===== config.mk =====
export PLATFORM = ihp-sg13g2
export DESIGN_NAME = lcd_writer
export DESIGN_NICKNAME = d
export VERILOG_FILES = /design/src/rtl/lcd_writer.sv
export SDC_FILE = /design/constraint.sdc
export NUM_CORES = 1
export LEC_CHECK = 0
export BUFFER_PORTS_ARGS = -buffer_cell sg13g2_buf_2
export CAP_MARGIN = 10
export CORE_ASPECT_RATIO = 0.9
export CORE_UTILIZATION = 50
export DETAILED_ROUTE_END_ITERATION = 16
export PLACE_DENSITY = 0.86
export SYNTH_ARGS = -nofsm -noshare
export SYNTH_HDL_FRONTEND = slang
export SYNTH_SLANG_ARGS = --single-unit
export TNS_END_PERCENT = 30

===== constraint.sdc =====
create_clock -name CLK -period 1.3 [get_ports CLK]
set_input_delay 0.26 -clock CLK [delete_from_list [all_inputs] [get_ports CLK]]
set_output_delay 0.26 -clock CLK [all_outputs]
set_load 0.1 [all_outputs]

===== src/rtl/lcd_writer.sv =====
// HD44780 character LCD writer: power-up wait, fixed init sequence, then one
// bus-timed write per accepted LCD_WR strobe. Dropped strobes set OVERRUN.
module lcd_writer #(
   parameter int unsigned T_PWRUP = 750000,
   parameter int unsigned T_SETUP = 2,
   parameter int unsigned T_EN    = 12,
   parameter int unsigned T_HOLD  = 2,
   parameter int unsigned T_CMD   = 2000,
   parameter int unsigned T_CLR   = 82000
) (
   input  logic        CLK,
   input  logic        RESET,
   input  logic        LCD_WR,
   input  logic [15:0] LCD_DATA,
   input  logic        CLR_OVR,
   output logic        LCD_E,
   output logic        LCD_RS,
   output logic        LCD_RW,
   output logic [7:0]  LCD_DB,
   output logic        BUSY,
   output logic        OVERRUN
);

   localparam logic [19:0] C_PWRUP = 20'(T_PWRUP);
   localparam logic [19:0] C_SETUP = 20'(T_SETUP);
   localparam logic [19:0] C_EN    = 20'(T_EN);
   localparam logic [19:0] C_HOLD  = 20'(T_HOLD);
   localparam logic [19:0] C_CMD   = 20'(T_CMD);
   localparam logic [19:0] C_CLR   = 20'(T_CLR);

   typedef enum logic [2:0] {PWRUP, INIT, IDLE, SETUP, ENABLE, HOLD, EXEC} state_t;

   state_t      state;
   logic [19:0] cnt;
   logic [1:0]  init_idx;
   logic        init_done;
   logic [7:0]  init_cmd;
   logic [19:0] exec_len;
   logic        unused_data;

   assign LCD_RW      = 1'b0;
   assign unused_data = ^LCD_DATA[15:9];

   always_comb begin
      init_cmd = 8'h06;
      case (init_idx)
         2'd0:    init_cmd = 8'h38;
         2'd1:    init_cmd = 8'h0C;
         2'd2:    init_cmd = 8'h01;
         default: init_cmd = 8'h06;
      endcase
   end

   // Clear and home need the long execution wait; everything else the short one.
   always_comb begin
      exec_len = C_CMD;
      if (!LCD_RS && (LCD_DB == 8'h01 || LCD_DB == 8'h02))
         exec_len = C_CLR;
   end

   // The counter is loaded with a state's length on entry and the state is left
   // in the cycle it reads 1, so each state lasts exactly its parameter.
   always_ff @(posedge CLK or posedge RESET) begin
      if (RESET) begin
         state     <= PWRUP;
         cnt       <= C_PWRUP;
         init_idx  <= '0;
         init_done <= 1'b0;
         LCD_E     <= 1'b0;
         LCD_RS    <= 1'b0;
         LCD_DB    <= '0;
         BUSY      <= 1'b1;
         OVERRUN   <= 1'b0;
      end else begin
         if (LCD_WR && BUSY)
            OVERRUN <= 1'b1;
         else if (CLR_OVR)
            OVERRUN <= 1'b0;

         case (state)
            PWRUP: begin
               if (cnt == 20'd1) state <= INIT;
               else              cnt   <= cnt - 20'd1;
            end
            INIT: begin
               LCD_RS <= 1'b0;
               LCD_DB <= init_cmd;
               cnt    <= C_SETUP;
               state  <= SETUP;
            end
            IDLE: begin
               if (LCD_WR) begin
                  LCD_RS <= LCD_DATA[8];
                  LCD_DB <= LCD_DATA[7:0];
                  cnt    <= C_SETUP;
                  BUSY   <= 1'b1;
                  state  <= SETUP;
               end
            end
            SETUP: begin
               if (cnt == 20'd1) begin
                  LCD_E <= 1'b1;
                  cnt   <= C_EN;
                  state <= ENABLE;
               end else cnt <= cnt - 20'd1;
            end
            ENABLE: begin
               if (cnt == 20'd1) begin
                  LCD_E <= 1'b0;
                  cnt   <= C_HOLD;
                  state <= HOLD;
               end else cnt <= cnt - 20'd1;
            end
            HOLD: begin
               if (cnt == 20'd1) begin
                  cnt   <= exec_len;
                  state <= EXEC;
               end else cnt <= cnt - 20'd1;
            end
            EXEC: begin
               if (cnt == 20'd1) begin
                  if (!init_done && init_idx != 2'd3) begin
                     init_idx <= init_idx + 2'd1;
                     state    <= INIT;
                  end else begin
                     init_done <= 1'b1;
                     BUSY      <= 1'b0;
                     state     <= IDLE;
                  end
               end else cnt <= cnt - 20'd1;
            end
            default: begin
               state <= PWRUP;
               cnt   <= C_PWRUP;
            end
         endcase
      end
   end

endmodule


===== ihp-sg13g2_excerpts/config.mk =====
# Excerpt of ihp-sg13g2/config.mk
# A value set with ?= is a default, which the design's own settings replace.
export DONT_USE_CELLS += \
sg13g2_lgcp_1 \
sg13g2_sighold \
sg13g2_slgcp_1 \
sg13g2_dfrbp_2
export IO_PLACER_V ?= Metal2
export IO_PLACER_H ?= Metal3
export MIN_ROUTING_LAYER    ?= Metal2
export MAX_ROUTING_LAYER    ?= Metal5

===== ihp-sg13g2_excerpts/tech.lef =====
# Excerpt of ihp-sg13g2/lef/sg13g2_tech.lef
LAYER Metal1
  TYPE ROUTING ;
  DIRECTION HORIZONTAL ;
  PITCH 0.42 ;
  WIDTH 0.16 ;
END Metal1
LAYER Metal2
  TYPE ROUTING ;
  DIRECTION VERTICAL ;
  PITCH 0.48 ;
  WIDTH 0.20 ;
END Metal2
LAYER Metal3
  TYPE ROUTING ;
  DIRECTION HORIZONTAL ;
  PITCH 0.42 ;
  WIDTH 0.20 ;
END Metal3
LAYER Metal4
  TYPE ROUTING ;
  DIRECTION VERTICAL ;
  PITCH 0.48 ;
  WIDTH 0.20 ;
END Metal4
LAYER Metal5
  TYPE ROUTING ;
  DIRECTION HORIZONTAL ;
  PITCH 0.42 ;
  WIDTH 0.20 ;
END Metal5
# Excerpt of ihp-sg13g2/lef/sg13g2_stdcell.lef
SITE CoreSite
  CLASS CORE ;
  SIZE 0.48 BY 3.78 ;
END CoreSite

===== ihp-sg13g2_excerpts/setRC.tcl =====
# Excerpt of ihp-sg13g2/setRC.tcl
# Resistance in kohm and capacitance in pF, per um of wire. Final timing uses extracted values instead.
set_layer_rc -layer Metal2 -resistance 2.53519E-03 -capacitance 1.69121E-04
set_layer_rc -layer Metal3 -resistance 1.54329E-03 -capacitance 1.82832E-04
set_layer_rc -layer Metal4 -resistance 6.31424E-04 -capacitance 1.66454E-04
set_layer_rc -layer Metal5 -resistance 6.84051E-04 -capacitance 8.57431E-05
set_wire_rc -signal -resistance 2.07259E-03 -capacitance 1.73072E-04
set_wire_rc -clock -resistance 2.48603E-03 -capacitance 1.44812E-04

===== ihp-sg13g2_excerpts/cells.lib =====
/* Excerpt of the cell library that the flow read, with its values unchanged. Cells: for some kinds
   of gate, the type with the most instances after synthesis (run 1). Some cells of the worst setup
   path after layout (run 1) are included. Delay tables are given for some arcs of that path. Other
   cells, attributes and tables are omitted. */
/* ihp-sg13g2/lib/sg13g2_stdcell_typ_1p20V_25C.lib */
library (sg13g2_stdcell_typ_1p20V_25C) {
  delay_model : table_lookup;
  capacitive_load_unit (1,pf);
  leakage_power_unit : "1pW";
  time_unit : "1ns";
  voltage_unit : "1V";
  nom_temperature : 25;
  nom_voltage : 1.2;
  operating_conditions (sg13g2_stdcell_typ_1p20V_25C) {
    process : 1;
    temperature : 25;
    voltage : 1.2;
  }
  lu_table_template (TIMING_DELAY_7x7ds1) {
    variable_1 : input_net_transition;
    variable_2 : total_output_net_capacitance;
  }
  cell (sg13g2_dfrbpq_1) {
    area : 48.9888;
    cell_leakage_power : 510.516;
    pin (Q) {
      direction : "output";
      function : "IQ";
    }
    pin (CLK) {
      direction : "input";
      capacitance : 0.00276968;
    }
    pin (D) {
      direction : "input";
      capacitance : 0.00141962;
    }
    pin (RESET_B) {
      direction : "input";
      capacitance : 0.00508666;
    }
    ff (IQ,IQN) {
      clear : "RESET_B'";
      clocked_on : "CLK";
      next_state : "D";
    }
  }
  cell (sg13g2_inv_1) {
    area : 5.4432;
    cell_leakage_power : 63.0032;
    pin (Y) {
      direction : "output";
      function : "!(A)";
    }
    pin (A) {
      direction : "input";
      capacitance : 0.00286745;
    }
  }
  cell (sg13g2_nand2_1) {
    area : 7.2576;
    cell_leakage_power : 81.2456;
    pin (Y) {
      direction : "output";
      function : "!(A*B)";
    }
    pin (A) {
      direction : "input";
      capacitance : 0.00288593;
    }
    pin (B) {
      direction : "input";
      capacitance : 0.00297812;
    }
  }
  cell (sg13g2_nand4_1) {
    area : 10.8864;
    pin (Y) {
      direction : "output";
      function : "!(A*B*C*D)";
      timing () {
        related_pin : "B";
        timing_sense : negative_unate;
        timing_type : combinational;
        cell_fall (TIMING_DELAY_7x7ds1) {
          index_1 ("0.0186, 0.0966, 0.174, 0.3294, 0.6408, 1.263, 2.5074");
          index_2 ("0.001, 0.0234, 0.039, 0.0648, 0.108, 0.18, 0.3");
          values ( \
            "0.0712232, 0.249198, 0.371532, 0.573904, 0.912287, 1.4768, 2.41725", \
            "0.0971045, 0.281225, 0.404159, 0.607289, 0.945852, 1.51009, 2.45048", \
            "0.115536, 0.311595, 0.435433, 0.638403, 0.97753, 1.54208, 2.48256", \
            "0.142168, 0.366828, 0.495835, 0.701153, 1.0408, 1.60588, 2.54714", \
            "0.179651, 0.458491, 0.602686, 0.821321, 1.16821, 1.73442, 2.67545", \
            "0.235331, 0.597597, 0.774187, 1.02576, 1.4034, 1.98936, 2.93715", \
            "0.322433, 0.80121, 1.02814, 1.34115, 1.78887, 2.44142, 3.4374" \
          );
        }
      }
    }
    pin (A) {
      direction : "input";
      capacitance : 0.00287103;
    }
    pin (B) {
      direction : "input";
      capacitance : 0.00301034;
    }
    pin (C) {
      direction : "input";
      capacitance : 0.00302907;
    }
    pin (D) {
      direction : "input";
      capacitance : 0.00299934;
    }
  }
  cell (sg13g2_nor3_2) {
    area : 16.3296;
    pin (Y) {
      direction : "output";
      function : "!(A+B+C)";
      timing () {
        related_pin : "A";
        timing_sense : negative_unate;
        timing_type : combinational;
        cell_rise (TIMING_DELAY_7x7ds1) {
          index_1 ("0.0186, 0.0966, 0.174, 0.3294, 0.6408, 1.263, 2.5074");
          index_2 ("0.001, 0.0468, 0.078, 0.1296, 0.216, 0.36, 0.6");
          values ( \
            "0.0698204, 0.274513, 0.411829, 0.638429, 1.01783, 1.65016, 2.70379", \
            "0.0948904, 0.301871, 0.439684, 0.66699, 1.04692, 1.67923, 2.73304", \
            "0.109775, 0.323608, 0.461461, 0.688967, 1.06903, 1.70201, 2.75691", \
            "0.128533, 0.362803, 0.502901, 0.731004, 1.11134, 1.74478, 2.79978", \
            "0.149125, 0.428172, 0.57874, 0.814054, 1.19694, 1.83053, 2.88534", \
            "0.168562, 0.527175, 0.698296, 0.957682, 1.35908, 2.00138, 3.05584", \
            "0.199321, 0.666973, 0.881741, 1.18385, 1.63132, 2.31513, 3.39595" \
          );
        }
      }
    }
    pin (A) {
      direction : "input";
      capacitance : 0.00575969;
    }
    pin (B) {
      direction : "input";
      capacitance : 0.0057518;
    }
    pin (C) {
      direction : "input";
      capacitance : 0.00557185;
    }
  }
  cell (sg13g2_o21ai_1) {
    area : 9.072;
    cell_leakage_power : 126.64;
    pin (Y) {
      direction : "output";
      function : "!((A1+A2)*B1)";
    }
    pin (A1) {
      direction : "input";
      capacitance : 0.00337155;
    }
    pin (A2) {
      direction : "input";
      capacitance : 0.0033406;
    }
    pin (B1) {
      direction : "input";
      capacitance : 0.00320963;
    }
  }
}

### Yosys cells after proc, flatten, opt, wreduce, memory -nomap -nowiden

Index checks and enable logic that the tools add are counted.

| storage, ports and cells | value |
|---|---|
| register bits after elaboration | 38 |
| output and inout bits | 13 |
| input bits | 20 |
| word-level logic and storage cells | 81 |

| operators by class | value |
|---|---|
| mux-type cells | 29 |
| bitwise operators | 1 |
| eq/ne operators | 20 |
| add/subtract/negate cells | 2 |
| reduce and logical (&&, ||, !) cells | 20 |

Operators by type and width:

| cell | number |
|---|---|
| 20-bit case mux with 6 select lines | 1 |
| 20-bit two-way mux | 5 |
| 3-bit case mux with 7 select lines | 1 |
| 20-bit by 1-bit equality test with 1-bit output (second input constant) | 1 |
| 20-bit by 1-bit subtractor with 20-bit output (second input constant) | 1 |
| 3-bit two-way mux | 6 |
| 2-bit inequality test (second input constant) | 9 |
| 6-bit case mux with 3 select lines | 1 |
| 17-bit two-way mux | 1 |
| 8-bit case mux with 2 select lines | 1 |
| 3-bit equality test (second input constant) | 3 |
| 3-bit AND reduction | 3 |
| 8-bit by 1-bit equality test with 1-bit output (second input constant) | 1 |
| 8-bit by 2-bit equality test with 1-bit output (second input constant) | 1 |
| 1-bit two-way mux | 8 |
| 8-bit two-way mux | 1 |
| 2-bit nonzero test | 4 |
| 3-bit by 2-bit equality test with 1-bit output (second input constant) | 2 |
| 1-bit case mux with 2 select lines | 3 |
| 6-bit AND reduction | 1 |
| 2-bit AND reduction | 2 |
| 4-bit AND reduction | 1 |
| 3-bit by 1-bit equality test with 1-bit output (second input constant) | 1 |
| 1-bit logical AND | 3 |
| other kinds (10) | 11 |

### Longest topological paths before layout

Gate-level depths: netlist (run 1).

| logic depth | value |
|---|---|
| depth after elaboration | 6 |
| depth in mapped cells | 11 |
| mapped depth without buffers | 6 |

### Worst setup path before layout (run 1)

No wires, ideal clock.

| path | value |
|---|---|
| path type | reg2reg |
| from | register LCD_DB[7] |
| to | register cnt[7] |
| buffers on the path | 0 |
| data required time | 1.179 ns |
| arrival time | 1.288 ns |
| cell stages (with the launch flop) | 7 |
| setup time | 0.121 ns |
| setup slack | -0.109 ns |
| period minus slack after synthesis | 1.409 ns |
| path through | dfrbpq_1 or4_1 nor4_1 nor2_1 a221oi_1 nand4_1 nand3_1 |

| between the ends | value |
|---|---|
| longest elaborated chain between the ends | 6 |
| elaborated cells between the ends (all ways) | 7 |
| those cells by class | 2 x eq/ne; 3 x mux; 2 x reduce/logical |

Ends and longest elaborated chain:

| item | line | text |
|---|---|---|
| from (decl) | 19 | `output logic [7:0] LCD_DB,` |
| from (signal assigned) | 87 | `LCD_DB <= init_cmd;` |
| from (signal assigned) | 94 | `LCD_DB <= LCD_DATA[7:0];` |
| 8-bit by 1-bit equality test with 1-bit output or 8-bit by 2-bit equality test with 1-bit output (tied branches) | 57 | `if (!LCD_RS && (LCD_DB == 8'h01 \|\| LCD_DB == 8'h02))` |
| 1-bit logical OR (*) | 57 |  |
| 1-bit logical AND (*) | 57 |  |
| 17-bit two-way mux (*) | 57 |  |
| 20-bit two-way mux (*) | 115 | `if (cnt == 20'd1) begin` |
| 20-bit case mux with 6 select lines (*) | 80 | `case (state)` |
| to (signal assigned) | 83 | `else cnt <= cnt - 20'd1;` |
| to (signal assigned) | 116 | `cnt <= exec_len;` |
| to (signal assigned) | 118 | `end else cnt <= cnt - 20'd1;` |
| to (decl) | 34 | `logic [19:0] cnt;` |

Every way passes the cells marked *; elsewhere a longest branch is shown, timed or not.
A chain may end at the register's enable or synchronous reset.

### Worst setup path in the final report (run 1)

| path | value |
|---|---|
| from | register cnt[4] |
| to | register cnt[16] |

| between the ends | value |
|---|---|
| longest elaborated chain between the ends | 3 |
| elaborated cells between the ends (all ways) | 9 |
| those cells by class | 1 x add/sub; 2 x eq/ne; 5 x mux; 1 x reduce/logical |

Ends and longest elaborated chain:

| item | line | text |
|---|---|---|
| from (signal assigned) | 83 |  |
| from (signal assigned) | 105 | `end else cnt <= cnt - 20'd1;` |
| from (signal assigned) | 112 | `end else cnt <= cnt - 20'd1;` |
| 20-bit by 1-bit subtractor with 20-bit output or 20-bit by 1-bit equality test with 1-bit output (tied branches) | -- |  |
| 20-bit two-way mux (tied with other cells) | 101 | `if (cnt == 20'd1) begin` |
| 20-bit case mux with 6 select lines or 2-bit AND reduction (tied branches) | -- |  |

Several ways; a longest one is shown, not always the timed one. The select of a mux whose other input is x is not followed.

### Use of the excerpt's cells after synthesis (run 1)

Instances and area:

| library cell | number | area of all instances (um^2) |
|---|---|---|
| nand2_1 | 39 | 283.0 |
| dfrbpq_1 | 38 | 1861.6 |
| o21ai_1 | 38 | 344.7 |
| inv_1 | 16 | 87.1 |
| nand4_1 | 5 | 54.4 |
| nor3_2 | 2 | 32.7 |
| other types (29) | 173 | 1857.8 |
| all cells | 311 | 4521.3 |

### Worst setup path after layout (run 1), arc by arc

Loads are pin plus wire capacitance. Wire resistance can move a delay away from a plain table lookup.

| start of the path | value |
|---|---|
| path type | reg2reg |
| clock arrival at the launching flip-flop | 0.2357 ns |

Arc by arc:

| library cell | pins | transitions | input wire delay (ns) | input slew (ns) | fanout | output load (pF) | arc delay (ns) |
|---|---|---|---|---|---|---|---|
| dfrbpq_2 | CLK to Q | rise to rise | 0.0000 | 0.0523 | 2 | 0.0114 | 0.2000 |
| nand3b_1 | B to Y | rise to fall | 0.0001 | 0.0372 | 2 | 0.0171 | 0.1612 |
| buf_4 | A to X | fall to fall | 0.0004 | 0.1620 | 3 | 0.0183 | 0.1331 |
| or4_1 | C to X | fall to fall | 0.0003 | 0.0336 | 3 | 0.0147 | 0.2242 |
| buf_1 | A to X | fall to fall | 0.0002 | 0.0799 | 1 | 0.0072 | 0.0940 |
| nor3_2 | A to Y | fall to rise | 0.0001 | 0.0330 | 2 | 0.0110 | 0.1194 |
| buf_2 | A to X | rise to rise | 0.0001 | 0.1065 | 3 | 0.0158 | 0.1195 |
| nand4_1 | B to Y | rise to fall | 0.0003 | 0.0450 | 1 | 0.0056 | 0.1171 |
| nand4_1 | D to Y | fall to rise | 0.0001 | 0.1119 | 1 | 0.0049 | 0.0855 |
| nand3_1 | B to Y | rise to fall | 0.0000 | 0.0638 | 1 | 0.0025 | 0.0776 |

| at the end point | value |
|---|---|
| arrival time | 1.5689 ns |
| data required time | 1.4041 ns |
| setup slack | -0.1648 ns |

==> out/qor.txt, run 1 <==
Root Driver -> buf_4
HPWL Detailed -> 8520 um
Fmax -> 683 MHz
H-tree levels -> 3
final hold slack -> 0.210 ns
Setup CP Type -> flip-flop to flip-flop
Routed WL -> 11400 um
Post-synth top flop -> dfrbpq_1
vias per inst -> 6.57
dpl cells -> 429
Row Count -> 23
pwr dens -> 364 mW/mm2
Required @ worst endpoint -> 1.40 ns
CP Max Fanout -> 3
die area -> 0.0169 mm2
post-synthesis mux area share -> 0.0201
Mapped Area -> 0.00452 mm2
Final Skew -> 0.0117 ns
I/O pin cnt -> 33
Arrival @ worst endpoint -> 1.57 ns
YS warnings -> 1
share of layout cells above drive strength 1 -> 0.228
Syn Nets -> 331
Final Instance Count excl. Fillers -> 457
Pwr Total -> 2.16 mW
Worst-Skew Late Latency -> 0.24 ns
final slew viol count -> 0
Placed Area -> 0.00550 mm2
top-area cell type share of the netlist area -> 0.412
Cells after Synth -> 311
synth unique cells -> 35
largest net degree at the start of global routing -> 9
synth top area cells -> dfrbpq_1, o21ai_1, nand2_1
Design Area, Final -> 0.00593 mm2
DR vias -> 3001
XOR/XNOR Fraction of Synth Area -> 0.0161
register area share after synthesis -> 0.412
Total GRT Usage -> 0.0895
gp weighted congestion -> 0.543
simple-gate share of the synthesized area -> 0.331
Worst Setup Start Kind -> flip-flop
core box area -> 0.00868 mm2
drt first pass iters -> 5
Crit. End Element -> flip-flop
remaining antenna violation count -> 0
compound-cell area share of the yosys netlist -> 0.162
hold_buf cts -> 0
Layout fillers -> 403
Initial Util -> 0.521
Final Util -> 0.684
Final min period -> 1.46 ns
Tcrit/Tclk final -> 1.13
Num CTS Buffers -> 9
Hold Crit Class -> primary input to flip-flop
Max-slew headroom -> 0.792
DR WL/cell -> 25.0 um
number of tapcells -> 0
post-synthesis to final-layout area growth -> 31.3%
CTS Sinks -> 38
Starting DRT DRC Count -> 241
initial antenna violation count -> 0
unrepaired setup endpoints after global routing -> true
vias in the first global route -> 2809
Yosys reg bits -> 38
delay of the slowest cell on the worst path -> 0.22 ns
cell mode on critical path -> nand4_1
largest family of logic cells by synthesized area -> simple AND/OR/NAND/NOR gates
Horiz. Die Dim -> 135 um
global route overflow -> 0
Avg Cell Area, Syn -> 14.5 um2
Slew @ Worst Pin -> 0.522 ns
DRC viols -> 0
fin worst setup slack -> -0.165 ns
Final Hold Viols -> 0
CTS max path bufs -> 2
most numerous cell in the Yosys netlist -> nand2_1
slowest CP cell -> or4_1
Synth area leader -> dfrbpq_1
Setup Viol. Count Final -> 36
Peak VDD IR -> 5820 uV
pins over their fanout limit -> 0
CTS tree -> done
status -> finished with violations
Setup WS pre-CTS -> -0.103 ns
Leak -> 215 nW
maxcap violations -> 0
nets -> 472
first-pass GRT wire length -> 17100 um
TNS Setup -> -3.58 ns
Die Y-Extent -> 125 um
clk slew on worst S/H paths -> 0.05 ns
worst path cell trace -> nand3b_1 -> buf_4 -> or4_1 -> buf_1 -> nor3_2 -> buf_2 -> nand4_1 -> nand4_1 -> nand3_1
IO buf count -> 24
Commonest cells post-synth -> nand2_1, dfrbpq_1, o21ai_1, nand3_1, inv_1
failing checks -> setup timing
ant diodes -> 0
critical path: cells and delay by family (launching register included):
family        cells  cell delay (ns)
flops             1             0.20
buf+inv           3             0.34
simple gates      6             0.79
kinds of logic (layout without fill, tap and decap cells):
| kind of cell | count (synthesis) | in the layout |
|---|---|---|
| AOI/OAI and AO/OA | 72 | 72 |
| xor gates and xnor gates | 5 | 5 |
| buffers and inverters | 33 | 179 |
| DFF | 38 | 38 |
| muxes | 5 | 5 |
| other | 1 | 1 |
| and+or+nand+nor | 157 | 157 |
power by group:
part           switching (mW)  internal [mW]
clock network           0.290          0.302
logic                  0.0304         0.0178
registers                   0           1.52
total                   0.321           1.84
layer usage:
| layer | vias to the layer above | GRT usage | routed length [um] |
|---|---|---|---|
| Metal1 | 1425 | - | - |
| Metal2 | 1353 | 0.238 | 5870 |
| Metal3 | 219 | 0.129 | 4480 |
| Metal4 | 4 | 0.00245 | 1070 |
| Metal5 | - | 0 | 13 |
state kept, by name, indices dropped and copies added (netlist names):
name       flops
state          3
LCD_E          1
LCD_RS         1
cnt           20
LCD_DB         8
BUSY           1
init_idx       2
OVERRUN        1
init_done      1
repair_timing:
item                       4_1_cts  5_1_grt
setup buffers                   10        2
pin swaps                       19       26
gates resized for setup         17       19
setup endpoints to repair       34       37
placed cells by master, fill, tap and decap left out, drive strengths merged:
| master | netlist | layout |
|---|---|---|
| dfrbpq | 38 | 38 |
| and2 | 7 | 7 |
| nand2 | 42 | 42 |
| or3 | 2 | 2 |
| a21o | 6 | 6 |
| tielo | 1 | 1 |
| a221oi | 8 | 8 |
| nor3 | 15 | 15 |
| nand3 | 23 | 23 |
| inv | 16 | 18 |
| a21oi | 16 | 16 |
| and3 | 3 | 3 |
| or2 | 5 | 5 |
| and4 | 1 | 1 |
| mux2 | 5 | 5 |
| nand3b | 4 | 4 |
| nor4 | 10 | 10 |
| or4 | 10 | 10 |
| a22oi | 4 | 4 |
| xor2 | 1 | 1 |
| nand4 | 5 | 5 |
| buf | 17 | 161 |
| nor2b | 4 | 4 |
| o21ai | 38 | 38 |
| xnor2 | 4 | 4 |
| nor2 | 14 | 14 |
| nand2b | 12 | 12 |
cell type report:
class	count	area, um2	share of cell area
Inverter	16	87.1	0.0147
Tie cell	1	7.26	0.00122
Timing Repair Buffer	147	1320	0.222
Clock inverter	2	10.9	0.00183
Sequential cell	38	1890	0.318
Clock buffer	14	167	0.0281
Multi-Input combinational cell	239	2460	0.415
final timing paths:
path                           start  slack (ns)        end  depth (start not counted)
max                           cnt[4]       -0.16    cnt[16]                          9
min                          CLR_OVR        0.21    OVERRUN                          3
max in group asynchronous      RESET        0.59     cnt[8]                          3
min reg2reg                LCD_DB[5]        0.30  LCD_DB[5]                          2
min in group asynchronous      RESET        0.40   state[2]                          2
max reg2reg                   cnt[4]       -0.16    cnt[16]                          9
(Power assumes the default switching activity.)
==> inputs of run 2 (changes only) <==
- ABC_AREA: default -> 1
- PLACE_DENSITY: 0.86 -> 0.87
==> run 2 against run 1 <==
  * Highest routed layer is now Metal4
  * Cell area fell by 22%
  * Die area shrank 6.6%
  * Worst hold slack worse by 0.017 ns
  * Largest cell class unchanged
  * Utilization shrank 9.8 points
  * Non-clock buffer count decreased by 100
  * Power is 140% higher
  * Critical path type unchanged
  * Largest power group unchanged
  * Wire length is 34% lower
  * The run now ends clean
  * Global-route usage is 2.0 points lower
==> out/qor.txt, run 2 <==
DR WL/cell -> 21.2 um (-15%)
fin worst setup slack -> 0.0325 ns (+0.197 ns)
Final Hold Viols -> 0 (unchanged)
YS warnings -> 1 (unchanged)
commonest non-fill, non-tap cell in the layout -> nand2_1
Arrival @ worst endpoint -> 1.38 ns (-0.19 ns)
status -> completed
ant diodes -> 0 (unchanged)
register area share after synthesis -> 0.452 (+0.0403)
Reg with most FFs -> cnt
H-tree levels -> 3 (unchanged)
unrepaired setup endpoints after global routing -> true
Design Area, Final -> 0.00463 mm2 (-22%)
Final Util -> 0.586 (-0.0976)
Initial Util -> 0.521 (about the same)
CTS tree -> done
maxcap violations -> 0 (unchanged)
Required @ worst endpoint -> 1.41 ns (about the same)
vias in the first global route -> 2115 (-25%)
Synth area leader -> dfrbpq_1
Row Count -> 22 (-4.3%)
FF-to-FF path depth -> 9 (unchanged)
Fmax -> 789 MHz (+16%)
hold_sp -> LCD_DATA[7]
Cells after Synth -> 301 (-3.2%)
slowest CP cell -> nor3_2
gp weighted congestion -> 0.473 (-13%)
CP Max Fanout -> 6 (+3)
worst path cell trace -> inv_4 -> nand3_1 -> nor3_2 -> nand2_2 -> nor2_2 -> nand2_2 -> o21ai_1 -> nand2_1 -> nand2_1
Worst R2R Setup Slack -> 0.03 ns (+0.20 ns)
Global Route Metal3 Usage -> 0.102 (-0.0275)
Placed Area -> 0.00443 mm2 (-19%)
Num CTS Buffers -> 9 (unchanged)
Setup Viol. Count Final -> 0 (-100%)
Bufs and invs on worst path -> 1 (-2)
Yosys reg bits -> 38 (unchanged)
Mapped Area -> 0.00412 mm2 (-8.9%)
most frequent cells in the layout -> nand2_1, dfrbpq_1, inv_1
Routed WL -> 7540 um (-34%)
GRT Metal4 Usage -> 0.00125 (-0.00120)
Tcrit/Tclk final -> 0.975 (-0.152)
drt first pass iters -> 4 (-1)
initial antenna violation count -> 0 (unchanged)
Crit. End Element -> flip-flop
max reg flops -> 20 (unchanged)
Total GRT Usage -> 0.0697 (-0.0198)
Max-slew headroom -> 0.903 (+0.111)
Reg-to-Reg Start -> cnt[6]
delay of the slowest cell on the worst path -> 0.27 ns (+0.05 ns)
first-pass GRT wire length -> 12200 um (-29%)
Setup WS pre-CTS -> 0.0239 ns (+0.127 ns)
largest registers -> cnt (20), LCD_DB (8), state (3)
nets -> 375 (-21%)
Final Skew -> 0.00532 ns (-0.00641 ns)
hold_buf cts -> 0 (unchanged)
vias per inst -> 5.93 (-9.7%)
GR peak layer -> Metal2
Worst Setup Start Kind -> flip-flop
die area -> 0.0158 mm2 (-6.6%)
DR vias -> 2105 (-30%)
largest net degree at the start of global routing -> 9 (unchanged)
Syn Nets -> 321 (-3.0%)
Die Y-Extent -> 121 um (-3.3%)
Worst Hold Path EP -> LCD_DB[7]
Horiz. Die Dim -> 131 um (-3.4%)
Post-synth top flop -> dfrbpq_1
pwr dens -> 1140 mW/mm2 (+210%)
synth unique cells -> 28 (-20%)
Leak -> 227 nW (+5.8%)
Metal2 usage in global routing -> 0.190 (-0.0483)
post-synthesis to final-layout area growth -> 12.5%
Avg Cell Area, Syn -> 13.7 um2 (-5.9%)
I/O pin cnt -> 33 (unchanged)
Crit path max-delay family -> simple AND/OR/NAND/NOR gates
worst hold stages -> 3 (unchanged)
Layout fillers -> 433 (+7.4%)
Setup CP Type -> flip-flop to flip-flop
core box area -> 0.00790 mm2 (-8.9%)
Commonest cells post-synth -> nand2_1, dfrbpq_1, inv_1, o21ai_1, nor2_1
Worst-Skew Late Latency -> 0.23 ns (about the same)
clk slew on worst S/H paths -> 0.04 ns (about the same)
RR Endpoint -> cnt[19]
share of layout cells above drive strength 1 -> 0.234 (+0.00623)
Slew @ Worst Pin -> 0.243 ns (-0.279 ns)
Root Driver -> buf_4
synth top area cells -> dfrbpq_1, nand2_1, o21ai_1
top-area cell type share of the netlist area -> 0.452 (+0.0403)
Hold Crit Class -> primary input to flip-flop
IO buf count -> 24 (unchanged)
HPWL Detailed -> 5830 um (-32%)
remaining antenna violation count -> 0 (unchanged)
most numerous cell in the Yosys netlist -> nand2_1
CTS Sinks -> 38 (unchanged)
DRC viols -> 0 (unchanged)
pins over their fanout limit -> 0 (unchanged)
number of tapcells -> 0 (unchanged)
global route overflow -> 0 (unchanged)
Final min period -> 1.27 ns (-0.197 ns)
Peak VDD IR -> 10400 uV (+79%)
Starting DRT DRC Count -> 106 (-56%)
final slew viol count -> 0 (unchanged)
CTS max path bufs -> 2 (unchanged)
[run 2: worst min-delay path, stage by stage]
cell and delay [ns]:
buf_2 0.06, nand2_1 0.04, o21ai_1 0.04
[run 2: report_power, final]
part / internal, mW / switching, mW / total (mW)
logic: 0.736 / 1.59 / 2.32
registers: 2.18 / 0.252 / 2.43
clock network: 0.258 / 0.263 / 0.521
[run 2: per-stage QoR]
stage | TNS (ns) | total power [mW] | instances | hold WS (ns)
2_1_floorplan | 0 | 4.16 | 301 | 0.257
3_3_place_gp | 0 | 4.61 | 340 | 0.261
3_5_place_dp | 0 | 4.69 | 340 | 0.277
4_1_cts | 0 | 5.23 | 351 | 0.180
5_1_grt | -0.211 | 5.60 | 355 | 0.163
6_report | 0 | 5.28 | 355 | 0.193
[run 2: layout make-up]
type | instances | area [um2] | area share
clock buffers | 9 | 131 | 0.0282
clock inverters | 2 | 10.9 | 0.00235
inverters | 42 | 269 | 0.0580
multi-input cells | 216 | 1950 | 0.420
flip-flops and latches | 38 | 1870 | 0.403
tie cells | 1 | 7.26 | 0.00157
repair buffers | 47 | 403 | 0.0870
[run 2: routing by layer]
metal   share of wire  wire (um)
Metal5              0          0
Metal4          0.038        285
Metal2           0.55       4160
Metal3           0.41       3100
[run 2: worst max-delay path by stage]
stage          endpoint  cells after the start  startpoint  slack [ns]
2_1_floorplan    cnt[8]                      7   LCD_DB[0]        0.13
3_3_place_gp    cnt[12]                     10      cnt[1]        0.09
3_5_place_dp    cnt[12]                     10      cnt[5]        0.02
4_1_cts         cnt[12]                     10      cnt[5]        0.02
5_1_grt         cnt[19]                      9      cnt[6]       -0.07
6_report        cnt[19]                      9      cnt[6]        0.03
[run 2: cell families after synthesis]
logic type / after synthesis / synth area share
AO/OA/AOI/OAI: 61 / 0.142
XOR/XNOR: 2 / 0.00705
flip-flops: 38 / 0.452
other: 1 / 0.00176
AND/OR/NAND/NOR: 153 / 0.317
buffers and inverters: 46 / 0.0802
[run 2: timing repair]
| item | in CTS | in global routing |
|---|---|---|
| resized for setup | 0 | 10 |
| setup buffers | 0 | 4 |
| endpoints found under the setup margin | 0 | 18 |
==> inputs of run 3 (changes only) <==
- CORE_ASPECT_RATIO: 0.9 -> 1.4
- PLACE_DENSITY: 0.87 -> 0.75
==> run 3 against run 2 <==
  * Final cell count rose by 1.4%
  * Via count rose by 3.4%
  * Clock skew barely moved
  * First-iteration DRC count rose by 41%
  * Sequential power barely moved
  * Critical path type unchanged
  * Highest routed layer is now Metal5
==> out/qor.txt, run 3 (same netlist as run 2, synthesis figures left out) <==
status -> completed
Worst-Skew Late Latency -> 0.23 ns (about the same)
max reg flops -> 20 (unchanged)
pwr dens -> 1140 mW/mm2 (-0.17%)
Crit path max-delay family -> simple AND/OR/NAND/NOR gates
DR WL/cell -> 21.0 um (-1.1%)
first-pass GRT wire length -> 12500 um (+1.9%)
drt first pass iters -> 4 (unchanged)
Root Driver -> buf_4
fin worst setup slack -> 0.0710 ns (+0.0386 ns)
Arrival @ worst endpoint -> 1.35 ns (-0.03 ns)
CTS Sinks -> 38 (unchanged)
share of layout cells above drive strength 1 -> 0.242 (+0.00786)
Max-slew headroom -> 0.908 (+0.00513)
NetSw -> 2.10 mW (-0.19%)
largest net degree at the start of global routing -> 9 (unchanged)
gp weighted congestion -> 0.508 (+7.4%)
DR vias -> 2177 (+3.4%)
ant diodes -> 0 (unchanged)
Reg power frac -> 0.456 (-0.005)
Initial Util -> 0.510 (-0.0112)
Worst Setup Start Kind -> flip-flop
unrepaired setup endpoints after global routing -> true
internal power -> 3.24 mW (+2.1%)
Slew @ Worst Pin -> 0.230 ns (-0.0129 ns)
Final Skew -> 0.00509 ns (-0.000235 ns)
Bufs and invs on worst path -> 2 (+1)
Setup WS pre-CTS -> 0.0918 ns (+0.0679 ns)
Leak -> 233 nW (+2.4%)
remaining antenna violation count -> 0 (unchanged)
Num CTS Buffers -> 9 (unchanged)
nets -> 380 (+1.3%)
Crit. End Element -> flip-flop
slowest CP cell -> nor3_2
die area -> 0.0159 mm2 (+0.52%)
CP Max Fanout -> 6 (unchanged)
largest registers -> cnt (20), LCD_DB (8), state (3)
cell mode on critical path -> nand2_1
Total GRT Usage -> 0.0720 (+0.00229)
I/O pin cnt -> 33 (unchanged)
clk slew on worst S/H paths -> 0.04 ns (about the same)
Tcrit/Tclk final -> 0.945 (-0.0297)
final slew viol count -> 0 (unchanged)
Final Hold Viols -> 0 (unchanged)
post-synthesis to final-layout area growth -> 14.0%
Required @ worst endpoint -> 1.42 ns (about the same)
commonest non-fill, non-tap cell in the layout -> nand2_1
vias in the first global route -> 2084 (-1.5%)
Final min period -> 1.23 ns (-0.0386 ns)
delay of the slowest cell on the worst path -> 0.25 ns (-0.02 ns)
most frequent cells in the layout -> nand2_1, dfrbpq_1, inv_1
Routed WL -> 7560 um (+0.31%)
HPWL Detailed -> 5850 um (+0.36%)
worst path cell trace -> inv_4 -> nand3_1 -> nor3_2 -> buf_1 -> nand4_1 -> nand2b_1 -> nand2_1 -> nand2_1 -> nand2_1 -> nand2_1
global route overflow -> 0 (unchanged)
Layout fillers -> 462 (+6.7%)
core box area -> 0.00808 mm2 (+2.2%)
H-tree levels -> 3 (unchanged)
DRC viols -> 0 (unchanged)
Row Count -> 28 (+27%)
maxcap violations -> 0 (unchanged)
IO buf count -> 24 (unchanged)
Fmax -> 814 MHz (+3.1%)
Sw Ratio -> 0.393 (-0.00547)
CTS max path bufs -> 2 (unchanged)
Horiz. Die Dim -> 112 um (-15%)
Setup CP Type -> flip-flop to flip-flop
initial antenna violation count -> 0 (unchanged)
hold_buf cts -> 0 (unchanged)
vias per inst -> 6.05 (+2.0%)
Die Y-Extent -> 142 um (+18%)
Hold Crit Class -> primary input to flip-flop
Setup Viol. Count Final -> 0 (unchanged)
Starting DRT DRC Count -> 149 (+41%)
Reg with most FFs -> cnt
TNS Setup -> 0 ns (unchanged)
combinational share of power -> 0.446 (+0.006)
Peak VDD IR -> 10600 uV (+1.7%)
number of tapcells -> 0 (unchanged)
pins over their fanout limit -> 0 (unchanged)
Clk pwr share -> 0.098 (about the same)
CTS tree -> done
run 3: cell count changes in the layout (fill, tap and decap cells not counted):
cell,change
dfrbpq_1,-2
dfrbpq_2,+2
buf_1,+4
buf_4,+1
nor2_1,+1
nand2_1,-1
inv_2,+1
nand2_2,+1
nor2_2,-1
buf_2,-1
buf_8,+1
inv_1,-1
run 3: worst reg2reg max path, delay by kind of cell (launching register included):
family                 cells  stage delay (ns)
buffers and inverters      2             0.16
DFF                        1             0.21
and+or+nand+nor            8             0.75
run 3: path summary, 6_finish.rpt:
path                             start  cells past startpoint  slack [ns]        end
max                             cnt[6]                     10        0.07    cnt[17]
min                        LCD_DATA[6]                      3        0.20  LCD_DB[6]
max reg2reg                     cnt[6]                     10        0.07    cnt[17]
min reg2reg                       BUSY                      1        0.28    OVERRUN
max in group asynchronous        RESET                      3        0.62   state[1]
min in group asynchronous        RESET                      2        0.39    cnt[11]
run 3: per-stage QoR:
step            util  hold WS, ns  instances  instance area, um2  power, mW
4_1_cts        0.568        0.183        351                4590       5.26
3_5_place_dp   0.551        0.266        340                4450       4.73
6_report       0.581        0.196        360                4700       5.34
5_1_grt        0.581        0.172        360                4700       5.69
2_1_floorplan      -        0.257        301                4120       4.16
3_3_place_gp   0.551        0.271        340                4450       4.70
run 3: power groups by stage:
stage	Combinational, mW	Clock [mW]	Sequential [mW]
finish	2.38	0.523	2.44
global route	2.62	0.587	2.48
floorplan	1.34	0	2.82
detailed placement	2.30	0	2.43
global placement	2.27	0	2.43
CTS	2.31	0.536	2.42
run 3: area by class of cell:
cell class,instances,area (um2),area share
Inverter,42,270,0.0576
Timing Repair Buffer,52,461,0.0981
Multi-Input combinational cell,216,1950,0.414
Sequential cell,38,1870,0.398
Clock buffer,9,131,0.0278
Tie cell,1,7.26,0.00155
Clock inverter,2,10.9,0.00232
run 3: what timing repair did:
item                                    4_1_cts  5_1_grt
setup buffers                                 0        9
gates resized for setup                       0       14
endpoints found under the setup margin        0       12
run 3: metal layers:
layer / GRT usage / vias up / routed length [um]
Metal1: - / 1126 / -
Metal2: 0.202 / 981 / 4270
Metal3: 0.0998 / 68 / 2940
Metal4: 0 / 2 / 357
Metal5: 0 / - / 2
